--- config.mk ---
export PLATFORM = asap7
export DESIGN_NAME = frame_poller
export DESIGN_NICKNAME = d
export VERILOG_FILES = /design/src/rtl/frame_poller.sv
export SDC_FILE = /design/constraint.sdc
export NUM_CORES = 2
export LEC_CHECK = 0
export ABC_AREA = 1
export BUFFER_PORTS_ARGS = -buffer_cell BUFx2_ASAP7_75t_R
export CORE_ASPECT_RATIO = 1.75
export CORE_MARGIN = 1
export CORE_UTILIZATION = 55
export CORNER = TC
export DETAILED_ROUTE_END_ITERATION = 6
export GPL_TIMING_DRIVEN = 0
export PLACE_DENSITY = 0.9
export SLEW_MARGIN = 20
export SYNTH_ARGS = -nofsm -noshare
export SYNTH_HDL_FRONTEND = slang
export SYNTH_SLANG_ARGS = --single-unit
export TNS_END_PERCENT = 100
--- constraint.sdc ---
# times in ps, capacitances in fF
create_clock -name clk -period 469 [get_ports clk]
set_input_delay 23.45 -clock clk [delete_from_list [all_inputs] [get_ports clk]]
set_output_delay 23.45 -clock clk [all_outputs]
set_load 0.5 [all_outputs]
--- src/rtl/frame_poller.sv ---
// rtl/frame_poller.sv - Polled frame ring receive engine
// Polls frame headers, streams payload lines through a 2-deep output FIFO, then releases the frame.
module frame_poller #(
  parameter int FRAME_NUMBER_W = 6,
  parameter int FRAME_CHUNKS_W = 6,
  parameter int BASE_W         = 26,
  parameter int POLL_INTERVAL  = 16,
  localparam int ADDR_W        = BASE_W + FRAME_NUMBER_W + FRAME_CHUNKS_W
) (
  input  logic                      clk,
  input  logic                      resetb,
  input  logic                      enable,
  input  logic [BASE_W-1:0]         frame_base_pointer,
  input  logic                      clear_busy,
  output logic                      read_req_valid,
  output logic [ADDR_W-1:0]         read_req_addr,
  input  logic                      read_req_grant,
  input  logic                      read_rsp_valid,
  input  logic [511:0]              read_rsp_data,
  output logic                      out_valid,
  output logic [511:0]              out_data,
  output logic                      out_last,
  input  logic                      out_ready,
  output logic                      release_frame,
  output logic [FRAME_NUMBER_W-1:0] frame_number,
  output logic [31:0]               frames_received
);

  typedef enum logic [2:0] {
    ST_IDLE,
    ST_POLL_REQ,
    ST_POLL_WAIT,
    ST_BACKOFF,
    ST_DATA_REQ,
    ST_DATA_WAIT,
    ST_RELEASE
  } state_t;

  state_t                    state_q, state_d;
  logic [FRAME_CHUNKS_W-1:0] chunk_q, chunk_d;
  logic [FRAME_CHUNKS_W-1:0] len_q, len_d;
  logic [FRAME_CHUNKS_W-1:0] hdr_len;
  logic [15:0]               bo_cnt_q, bo_cnt_d;
  logic                      req_valid_q, req_valid_d;
  logic [ADDR_W-1:0]         req_addr_q, req_addr_d;
  logic                      release_q, release_d;
  logic [FRAME_NUMBER_W-1:0] frame_q, frame_d;
  logic [31:0]               rx_cnt_q, rx_cnt_d;
  logic                      do_release;
  logic                      granted;
  logic                      push, push_last, pop;
  logic                      head_valid_q, head_valid_d;
  logic                      head_last_q, head_last_d;
  logic [511:0]              head_data_q, head_data_d;
  logic                      sk_valid_q, sk_valid_d;
  logic                      sk_last_q, sk_last_d;
  logic [511:0]              sk_data_q, sk_data_d;
  logic [1:0]                fifo_cnt;

  assign hdr_len  = read_rsp_data[FRAME_CHUNKS_W:1];
  assign granted  = req_valid_q & read_req_grant;
  assign fifo_cnt = {1'b0, head_valid_q} + {1'b0, sk_valid_q};

  always_comb begin
    state_d     = state_q;
    chunk_d     = chunk_q;
    len_d       = len_q;
    bo_cnt_d    = bo_cnt_q;
    req_valid_d = req_valid_q;
    req_addr_d  = req_addr_q;
    release_d   = 1'b0;
    frame_d     = frame_q;
    rx_cnt_d    = rx_cnt_q;
    do_release  = 1'b0;
    push        = 1'b0;
    push_last   = 1'b0;
    unique case (state_q)
      ST_IDLE: begin
        if (enable && !clear_busy) state_d = ST_POLL_REQ;
      end
      ST_POLL_REQ: begin
        if (!req_valid_q) begin
          req_valid_d = 1'b1;
          req_addr_d  = {frame_base_pointer, frame_q, {FRAME_CHUNKS_W{1'b0}}};
        end else if (granted) begin
          req_valid_d = 1'b0;
          state_d     = ST_POLL_WAIT;
        end
      end
      ST_POLL_WAIT: begin
        if (read_rsp_valid) begin
          if (!read_rsp_data[0]) begin
            bo_cnt_d = '0;
            state_d  = ST_BACKOFF;
          end else if (hdr_len == '0) begin
            do_release = 1'b1;
          end else begin
            len_d   = hdr_len;
            chunk_d = FRAME_CHUNKS_W'(1);
            state_d = ST_DATA_REQ;
          end
        end
      end
      ST_BACKOFF: begin
        if (bo_cnt_q == 16'(POLL_INTERVAL - 1)) state_d = ST_IDLE;
        else bo_cnt_d = bo_cnt_q + 16'd1;
      end
      ST_DATA_REQ: begin
        // Nothing is in flight here, so FIFO room alone decides whether a line may be requested.
        if (!req_valid_q) begin
          if (fifo_cnt < 2'd2) begin
            req_valid_d = 1'b1;
            req_addr_d  = {frame_base_pointer, frame_q, chunk_q};
          end
        end else if (granted) begin
          req_valid_d = 1'b0;
          state_d     = ST_DATA_WAIT;
        end
      end
      ST_DATA_WAIT: begin
        if (read_rsp_valid) begin
          push      = 1'b1;
          push_last = (chunk_q == len_q);
          if (chunk_q == len_q) begin
            do_release = 1'b1;
          end else begin
            chunk_d = chunk_q + FRAME_CHUNKS_W'(1);
            state_d = ST_DATA_REQ;
          end
        end
      end
      ST_RELEASE: state_d = ST_IDLE;
      default:    state_d = ST_IDLE;
    endcase
    if (do_release) begin
      release_d = 1'b1;
      frame_d   = frame_q + FRAME_NUMBER_W'(1);
      rx_cnt_d  = rx_cnt_q + 32'd1;
      state_d   = ST_RELEASE;
    end
  end

  always_comb begin
    head_valid_d = head_valid_q;
    head_last_d  = head_last_q;
    head_data_d  = head_data_q;
    sk_valid_d   = sk_valid_q;
    sk_last_d    = sk_last_q;
    sk_data_d    = sk_data_q;
    pop          = head_valid_q & out_ready;
    if (push) begin
      if (!head_valid_q || (pop && !sk_valid_q)) begin
        head_valid_d = 1'b1;
        head_last_d  = push_last;
        head_data_d  = read_rsp_data;
      end else if (pop) begin
        head_last_d = sk_last_q;
        head_data_d = sk_data_q;
        sk_last_d   = push_last;
        sk_data_d   = read_rsp_data;
      end else begin
        sk_valid_d = 1'b1;
        sk_last_d  = push_last;
        sk_data_d  = read_rsp_data;
      end
    end else if (pop) begin
      if (sk_valid_q) begin
        head_last_d = sk_last_q;
        head_data_d = sk_data_q;
        sk_valid_d  = 1'b0;
      end else begin
        head_valid_d = 1'b0;
        head_last_d  = 1'b0;
      end
    end
  end

  always_ff @(posedge clk or negedge resetb) begin
    if (!resetb) begin
      state_q      <= ST_IDLE;
      chunk_q      <= '0;
      len_q        <= '0;
      bo_cnt_q     <= '0;
      req_valid_q  <= 1'b0;
      req_addr_q   <= '0;
      release_q    <= 1'b0;
      frame_q      <= '0;
      rx_cnt_q     <= '0;
      head_valid_q <= 1'b0;
      head_last_q  <= 1'b0;
      head_data_q  <= '0;
      sk_valid_q   <= 1'b0;
      sk_last_q    <= 1'b0;
      sk_data_q    <= '0;
    end else begin
      state_q      <= state_d;
      chunk_q      <= chunk_d;
      len_q        <= len_d;
      bo_cnt_q     <= bo_cnt_d;
      req_valid_q  <= req_valid_d;
      req_addr_q   <= req_addr_d;
      release_q    <= release_d;
      frame_q      <= frame_d;
      rx_cnt_q     <= rx_cnt_d;
      head_valid_q <= head_valid_d;
      head_last_q  <= head_last_d;
      head_data_q  <= head_data_d;
      sk_valid_q   <= sk_valid_d;
      sk_last_q    <= sk_last_d;
      sk_data_q    <= sk_data_d;
    end
  end

  assign read_req_valid  = req_valid_q;
  assign read_req_addr   = req_addr_q;
  assign out_valid       = head_valid_q;
  assign out_data        = head_data_q;
  assign out_last        = head_last_q;
  assign release_frame   = release_q;
  assign frame_number    = frame_q;
  assign frames_received = rx_cnt_q;

endmodule

--- asap7_excerpts/config.mk ---
# From asap7/config.mk (excerpt)
# The design's config.mk overrides what is set with ?=.
export DONT_USE_CELLS          = *x1p*_ASAP7* *xp*_ASAP7*
export DONT_USE_CELLS          += SDF* ICG*
export IO_PLACER_H             ?= M4
export IO_PLACER_V             ?= M5
export PLACE_DENSITY ?= 0.60
export MIN_ROUTING_LAYER       ?= M2
export MIN_CLK_ROUTING_LAYER   ?= M4
export MAX_ROUTING_LAYER       ?= M7
--- asap7_excerpts/tech.lef ---
# From asap7/lef/asap7_tech_1x_201209.lef (excerpt)
LAYER M2
  TYPE ROUTING ;
  DIRECTION HORIZONTAL ;
  WIDTH 0.018 ;
  PITCH 0.045 0.036 ;
END M2
LAYER M3
  TYPE ROUTING ;
  DIRECTION VERTICAL ;
  PITCH 0.036 ;
  WIDTH 0.018 ;
END M3
LAYER M4
  TYPE ROUTING ;
  DIRECTION HORIZONTAL ;
  PITCH 0.048 ;
  WIDTH 0.024 ;
END M4
LAYER M5
  TYPE ROUTING ;
  DIRECTION VERTICAL ;
  PITCH 0.048 ;
  WIDTH 0.024 ;
END M5
LAYER M6
  TYPE ROUTING ;
  DIRECTION HORIZONTAL ;
  PITCH 0.064 ;
  WIDTH 0.032 ;
END M6
LAYER M7
  TYPE ROUTING ;
  DIRECTION VERTICAL ;
  PITCH 0.064 ;
  WIDTH 0.032 ;
  TYPE ROUTING ;
  DIRECTION VERTICAL ;
END M7
# From asap7/lef/asap7sc7p5t_28_R_1x_220121a.lef (excerpt)
SITE asap7sc7p5t
  CLASS CORE ;
  SIZE 0.054 BY 0.270 ;
END asap7sc7p5t
--- asap7_excerpts/setRC.tcl ---
# From asap7/setRC.tcl (excerpt)
# Resistance in kohm and capacitance in fF, per um of wire. Final timing uses extracted values instead.
set_layer_rc -layer M2 -resistance 4.62311E-02 -capacitance 1.84542E-01
set_layer_rc -layer M3 -resistance 3.63251E-02 -capacitance 1.53955E-01
set_layer_rc -layer M4 -resistance 2.03083E-02 -capacitance 1.89434E-01
set_layer_rc -layer M5 -resistance 1.93005E-02 -capacitance 1.71593E-01
set_layer_rc -layer M6 -resistance 1.18619E-02 -capacitance 1.76146E-01
set_layer_rc -layer M7 -resistance 1.25311E-02 -capacitance 1.47030E-01
set_wire_rc -signal -resistance 3.23151E-02 -capacitance 1.73323E-01
set_wire_rc -clock -resistance 5.13971E-02 -capacitance 1.44549E-01
--- asap7_excerpts/cells.lib ---
/* An excerpt, not the whole library; the values are those that the flow read. It holds, for a
   selection of cell families, the type with the most instances after synthesis. Some cells of the
   worst setup path after synthesis are included. Some of that path's arcs have their delay table,
   with only the index points near the path's slews and loads. All files have the units and
   conditions of the first. Everything else is left out. */
/* asap7/lib/NLDM/asap7sc7p5t_AO_RVT_TT_nldm_211120.lib.gz */
library (asap7sc7p5t_AO_RVT_TT_nldm_211120) {
  delay_model : table_lookup;
  capacitive_load_unit (1,ff);
  leakage_power_unit : "1pW";
  time_unit : "1ps";
  voltage_unit : "1V";
  nom_temperature : 25;
  nom_voltage : 0.7;
  operating_conditions (PVT_0P7V_25C) {
    process : 1;
    temperature : 25;
    voltage : 0.7;
  }
  cell (AO21x1_ASAP7_75t_R) {
    area : 0.08748;
    leakage_power () {
      value : 121.333;
    }
    pin (Y) {
      direction : output;
      function : "(A1 * A2) + (B)";
      max_capacitance : 46.08;
    }
    pin (A1) {
      direction : input;
      capacitance : 0.556025;
    }
    pin (A2) {
      direction : input;
      capacitance : 0.57002;
    }
    pin (B) {
      direction : input;
      capacitance : 0.570737;
    }
  }
}
/* asap7/lib/NLDM/asap7sc7p5t_INVBUF_RVT_TT_nldm_220122.lib.gz */
library (asap7sc7p5t_INVBUF_RVT_TT_nldm_211120) {
  lu_table_template (delay_template_7x7_x1) {
    variable_1 : input_net_transition;
    variable_2 : total_output_net_capacitance;
  }
  cell (BUFx4f_ASAP7_75t_R) {
    area : 0.11664;
    pin (Y) {
      direction : output;
      function : "A";
      max_capacitance : 184.32;
      timing () {
        related_pin : "A";
        timing_sense : positive_unate;
        timing_type : combinational;
        cell_fall (delay_template_7x7_x1) {
          index_1 ("10, 20, 40");
          index_2 ("5.76, 11.52");
          values ( \
            "22.2991, 27.5197", \
            "25.9408, 31.1485", \
            "32.2832, 37.5894" \
          );
        }
      }
    }
    pin (A) {
      direction : input;
      capacitance : 1.00419;
    }
  }
  cell (INVx2_ASAP7_75t_R) {
    area : 0.05832;
    pin (Y) {
      direction : output;
      function : "!A";
      max_capacitance : 92.16;
      timing () {
        related_pin : "A";
        timing_sense : negative_unate;
        timing_type : combinational;
        cell_rise (delay_template_7x7_x1) {
          index_1 ("40, 80");
          index_2 ("2.88, 5.76, 11.52");
          values ( \
            "20.0835, 27.8112, 39.6002", \
            "27.2426, 38.1003, 53.869" \
          );
        }
      }
    }
    pin (A) {
      direction : input;
      capacitance : 1.19281;
    }
  }
}
/* asap7/lib/NLDM/asap7sc7p5t_OA_RVT_TT_nldm_211120.lib.gz */
library (asap7sc7p5t_OA_RVT_TT_nldm_211120) {
  lu_table_template (delay_template_7x7_x1) {
    variable_1 : input_net_transition;
    variable_2 : total_output_net_capacitance;
  }
  cell (OAI21x1_ASAP7_75t_R) {
    area : 0.11664;
    pin (Y) {
      direction : output;
      function : "(!A1 * !A2) + (!B)";
      max_capacitance : 46.08;
      timing () {
        related_pin : "A1";
        timing_sense : negative_unate;
        timing_type : combinational;
        cell_rise (delay_template_7x7_x1) {
          index_1 ("40, 80");
          index_2 ("0.72, 1.44");
          values ( \
            "19.4931, 23.4895", \
            "25.6414, 30.8957" \
          );
        }
      }
    }
    pin (A1) {
      direction : input;
      capacitance : 1.1124;
    }
    pin (A2) {
      direction : input;
      capacitance : 0.952497;
    }
    pin (B) {
      direction : input;
      capacitance : 1.25069;
    }
  }
}
/* asap7/lib/NLDM/asap7sc7p5t_SEQ_RVT_TT_nldm_220123.lib */
library (asap7sc7p5t_SEQ_RVT_TT_nldm_220123) {
  lu_table_template (delay_template_7x7) {
    variable_1 : input_net_transition;
    variable_2 : total_output_net_capacitance;
  }
  cell (DFFASRHQNx1_ASAP7_75t_R) {
    area : 0.37908;
    leakage_power () {
      value : 288.555;
    }
    pin (QN) {
      direction : output;
      function : "IQN";
      max_capacitance : 46.08;
      timing () {
        related_pin : "CLK";
        timing_sense : non_unate;
        timing_type : rising_edge;
        cell_fall (delay_template_7x7) {
          index_1 ("5, 10, 20");
          index_2 ("2.88, 5.76, 11.52");
          values ( \
            "67.2161, 80.6453, 102.26", \
            "68.9454, 82.3745, 103.994", \
            "72.3062, 85.7377, 107.359" \
          );
        }
      }
    }
    pin (CLK) {
      direction : input;
      capacitance : 0.462899;
    }
    pin (D) {
      direction : input;
      capacitance : 0.561679;
    }
    pin (RESETN) {
      direction : input;
      capacitance : 0.73979;
    }
    pin (SETN) {
      direction : input;
      capacitance : 1.07945;
    }
    ff (IQN,IQNN) {
      clear : "!SETN";
      clocked_on : "CLK";
      next_state : "!D";
      preset : "!RESETN";
    }
  }
}
/* asap7/lib/NLDM/asap7sc7p5t_SIMPLE_RVT_TT_nldm_211120.lib.gz */
library (asap7sc7p5t_SIMPLE_RVT_TT_nldm_211120) {
  lu_table_template (delay_template_7x7_x1) {
    variable_1 : input_net_transition;
    variable_2 : total_output_net_capacitance;
  }
  cell (NAND3x2_ASAP7_75t_R) {
    area : 0.2916;
    pin (Y) {
      direction : output;
      function : "(!A) + (!B) + (!C)";
      max_capacitance : 92.16;
      timing () {
        related_pin : "B";
        timing_sense : negative_unate;
        timing_type : combinational;
        cell_fall (delay_template_7x7_x1) {
          index_1 ("10, 20, 40, 80");
          index_2 ("2.88, 5.76, 11.52");
          values ( \
            "12.1917, 16.2927, 24.4053", \
            "14.4109, 18.7727, 26.9003", \
            "17.5702, 22.6957, 31.7362", \
            "21.7281, 28.4051, 39.271" \
          );
        }
      }
    }
    pin (A) {
      direction : input;
      capacitance : 2.64384;
    }
    pin (B) {
      direction : input;
      capacitance : 2.58437;
    }
    pin (C) {
      direction : input;
      capacitance : 2.38467;
    }
  }
  cell (NOR2x1_ASAP7_75t_R) {
    area : 0.08748;
    leakage_power () {
      value : 82.0628;
    }
    pin (Y) {
      direction : output;
      function : "(!A * !B)";
      max_capacitance : 46.08;
    }
    pin (A) {
      direction : input;
      capacitance : 1.00136;
    }
    pin (B) {
      direction : input;
      capacitance : 1.01718;
    }
  }
}
Cells and area after synthesis, for the excerpt's cell types.
Instances and area: DFFASRHQNx1 (number 1137, total area 431.014 sq um); NOR2x1 (number 1102, total area 96.403 sq um); AO21x1 (number 1084, total area 94.828 sq um); OAI21x1 (number 553, total area 64.502 sq um); BUFx4f (number 39, total area 4.549 sq um); INVx2 (number 3, total area 0.175 sq um); NAND3x2 (number 1, total area 0.292 sq um); other types (24) (number 1723, total area 132.503 sq um); all cells (number 5642, total area 824.266 sq um).

Slew, load and delay along the worst setup path after synthesis. OpenSTA, ideal clock, no wires.

Path type: flip-flop to flip-flop. Launch clock arrival: 0.0 ps.

Arc by arc: DFFASRHQNx1 (timing arc CLK->QN, edge in and out rise->fall, input transition 0.0 ps, output load 4.88 fF, cell delay 74.8 ps, arrival at the output 74.8 ps); INVx2 (timing arc A->Y, edge in and out fall->rise, input transition 50.9 ps, output load 3.17 fF, cell delay 22.9 ps, arrival at the output 97.7 ps); NAND3x2 (timing arc B->Y, edge in and out rise->fall, input transition 26.4 ps, output load 5.36 fF, cell delay 19.4 ps, arrival at the output 117.1 ps); INVx4 (timing arc A->Y, edge in and out fall->rise, input transition 26.0 ps, output load 7.23 fF, cell delay 18.2 ps, arrival at the output 135.3 ps); NAND2x2 (timing arc B->Y, edge in and out rise->fall, input transition 22.0 ps, output load 7.18 fF, cell delay 20.5 ps, arrival at the output 155.8 ps); AO21x1 (timing arc A1->Y, edge in and out fall->fall, input transition 27.7 ps, output load 2.82 fF, cell delay 34.7 ps, arrival at the output 190.5 ps); AO21x1 (timing arc B->Y, edge in and out fall->fall, input transition 23.9 ps, output load 1.20 fF, cell delay 27.5 ps, arrival at the output 218.0 ps); BUFx6f (timing arc A->Y, edge in and out fall->fall, input transition 13.9 ps, output load 7.99 fF, cell delay 22.8 ps, arrival at the output 240.8 ps); BUFx4f (timing arc A->Y, edge in and out fall->fall, input transition 13.8 ps, output load 6.10 fF, cell delay 24.0 ps, arrival at the output 264.8 ps); BUFx2 (timing arc A->Y, edge in and out fall->fall, input transition 14.9 ps, output load 10.97 fF, cell delay 39.0 ps, arrival at the output 303.8 ps); OAI21x1 (timing arc A1->Y, edge in and out fall->rise, input transition 40.7 ps, output load 0.56 fF, cell delay 18.7 ps, arrival at the output 322.5 ps).

Arrival: 322.5 ps. Data required time: 440.7 ps. Slack: 118.2 ps.

==> results.toml <==
[global_route]
grt_pass1_vias = 69086
grtUsageTotal_pct = 20.6
grt_pass1_wl_um = 42400
grt_overflow = 0
grt_max_degree = 84

[sta]
setup_viol = 56
clock-skew-final_ps = 18.4
maxSlewHeadroom_pct = -31.3
fin_tns_setup_ps = -450
setup_ws_ps = -16.6
hold_viol_final = 0
fmax_mhz = 2060
worstMarginPinSlew_ps = 420
finalMaxSlewViolations = 86
period_minus_slack_ps = 486
min_period_over_period_pct = 104

[critical_path]
worstRegToRegCells = 11
crit_path_start_kind = "input pin"
cp_max_fo = 133
cp.arrival_ps = 595
r2r_end = "out_data[263]"
ff2ff_setup_slack_ps = 7
required_ps = 579
crit_type = "input pin to asynchronous set/reset pin"
end_kind = "asynchronous set/reset pin"
r2r-start = "state_q[0]"

[layout]
layout_common_cells = "BUFx2 (3392), DFFASRHQNx1 (1137), TIEHIx1 (1137), NOR2x1 (1102), AO21x1 (1084)"
drive_gt1_share_pct = 37.5
fin_area_um2 = 1160
syn_to_final_growth_pct = 40.6
final_util_pct = 77.8
nNetsFinal = 10604
antenna_cells = 0
final_common_cell = "BUFx2"

[floorplan]
dieHeight_um = 53.2
fp-row-count = 189
start_util_pct = 55.3
die_area_um2 = 1660
die_x_um = 31.3
core-area_um2 = 1490
io_pins = 1137

[cts]
clk_pin_slew_ps = 22
cts-root-buf = "BUFx16f"
clock_latency_ps = 101
cts_tree = "built"
cts_max_path_buffers = 3
cts_sinks = 1137
htreeDepth = 2
cts_buffers = 53

[worst_hold_path]
hold_path_class = "input pin to flip-flop"
min_from = "read_rsp_data[248]"
hold_end = "sk_data_q[248]"
min_path_cells = 5

[synth]
synthCells = 5642
ys_seq_area_share_pct = 52.3
ys_ff_latch = 1137
synth_area_um2 = 824
async_flop_share_pct = 100
yosys_warnings = 1
synth_top_area_cell = "DFFASRHQNx1"
netlist.area_leader.share_pct = 52.3
ys.flop_type = "DFFASRHQNx1"
ys_types = 31
syn_avg_cell_area_um2 = 0.146
netlist_top_cells_area = "DFFASRHQNx1 (52%), NOR2x1 (12%), AO21x1 (12%)"

[power_and_ir_drop]
power_density_nw_per_um2 = 13000
ir_drop_mv = 5.15
power_leakage_nw = 873

[detailed_routing]
vias = 82269
drt-total-wl_um = 34100
drt.antenna.violating_nets = 0
drt_iter0_drc = 2503
drcViolationCount = 0
viasPerCell = 7.78
drt_first_pass_iters = 5
wl_per_cell_um = 3.23

[place]
hpwlAfterDp_um = 18200
place_area_um2 = 977
numPortBuffers = 1136
place_congestion = 0.627

[job]
drv_cap = 0

[outcome]
outcome = "complete, but fails checks"
violations = "max-slew violations, negative setup slack"
registers in the layout (all words and copies together), names as in the netlist, 6 cells and up:
register / cells
len_q: 6
read_req_addr: 38
bo_cnt_q: 16
frames_received: 32
out_data: 512
sk_data_q: 512
frame_number: 6
chunk_q: 6
through the flow:
stage,worst slack (ps),power [mW],std cells,hold slack [ps]
6_report,-16.6,15.0,10571,1.71
3_5_place_dp,-9.20,11.1,8402,42.0
3_3_place_gp,-1821,11.1,8387,48.0
2_1_floorplan,118,9.48,6778,2.29
4_1_cts,12.9,14.2,10196,-51.5
5_1_grt,-4.26,15.2,10571,-5.79
worst max-delay path by stage:
stage / depth (start not counted) / from / end / slack [ps]
global route: 11 / state_q[0] / out_data[321] / -4
finish: 12 / resetb / out_data[478] / -17
floorplan: 10 / state_q[0] / out_data[10] / 118
global placement: 1 / resetb / read_req_addr[20] / -1821
CTS: 10 / state_q[0] / sk_data_q[427] / 13
detailed placement: 8 / resetb / read_req_addr[22] / -9
critical path: stages:
cell and delay, ps:
BUFx2 14, BUFx2 16, BUFx2 16, BUFx2 16, BUFx2 17, BUFx8 23
BUFx8 33, BUFx24 37, BUFx24 63, BUFx24 54, BUFx24 27, BUFx16f 56
synth_stat cells, types with 6 or more instances:
master and number:
AO22x1 6, BUFx4f 39, OAI21x1 553, XOR2x2 36, AOI21x1 9, BUFx2 192
NAND2x1 593, BUFx12f 36, NAND3x1 11, AND2x2 46, AND3x1 20, BUFx3 92
INVx1 630, NOR3x1 7, NOR2x1 1102, DFFASRHQNx1 1137, AO21x1 1084, OA21x2 9
OR3x1 6, BUFx6f 7
final cells by class:
type / instances / area (um^2)
buffer: 366 / 37.1
clock buffer: 77 / 26.5
clock inverter: 17 / 1.81
fill: 3991 / 332
inverter: 634 / 27.8
multi-input combinational: 3504 / 328
sequential: 1137 / 431
tap: 473 / 13.8
tie: 1137 / 49.7
timing repair buffer: 3226 / 243
power breakdown:
group | total (mW) | switching (mW) | internal (mW) | leakage, nW
Sequential | 5.90 | 0.886 | 5.02 | 214
Combinational | 6.81 | 3.46 | 3.35 | 615
Clock | 2.32 | 1.05 | 1.27 | 44.3
cells by family after synthesis:
group                     Yosys count  share of synthesized area, %
xor gates and xnor gates           41                         0.798
DFF                              1137                          52.3
and+or+nand+nor                  1797                          19.3
buffers and inverters            1000                          7.87
AOI/OAI and AO/OA                1666                          19.8
other                               1                       0.00531
routing by layer:
metal	GRT usage, %	vias to the layer above	routed length (um)
M4	9.49	2468	6750
M1	-	25394	-
M5	8.21	214	2820
M7	0.0593	-	21
M2	38.3	41077	7190
M3	44.9	13106	17100
M6	0.00753	10	180
what timing repair did:
action / 4_1_cts / 5_1_grt
hold buffers: 1700 / 361
hold endpoints to repair: 1334 / 535
setup buffers: 0 / 3
endpoints found under the setup margin: 0 / 180
(Power assumes the default switching activity.)
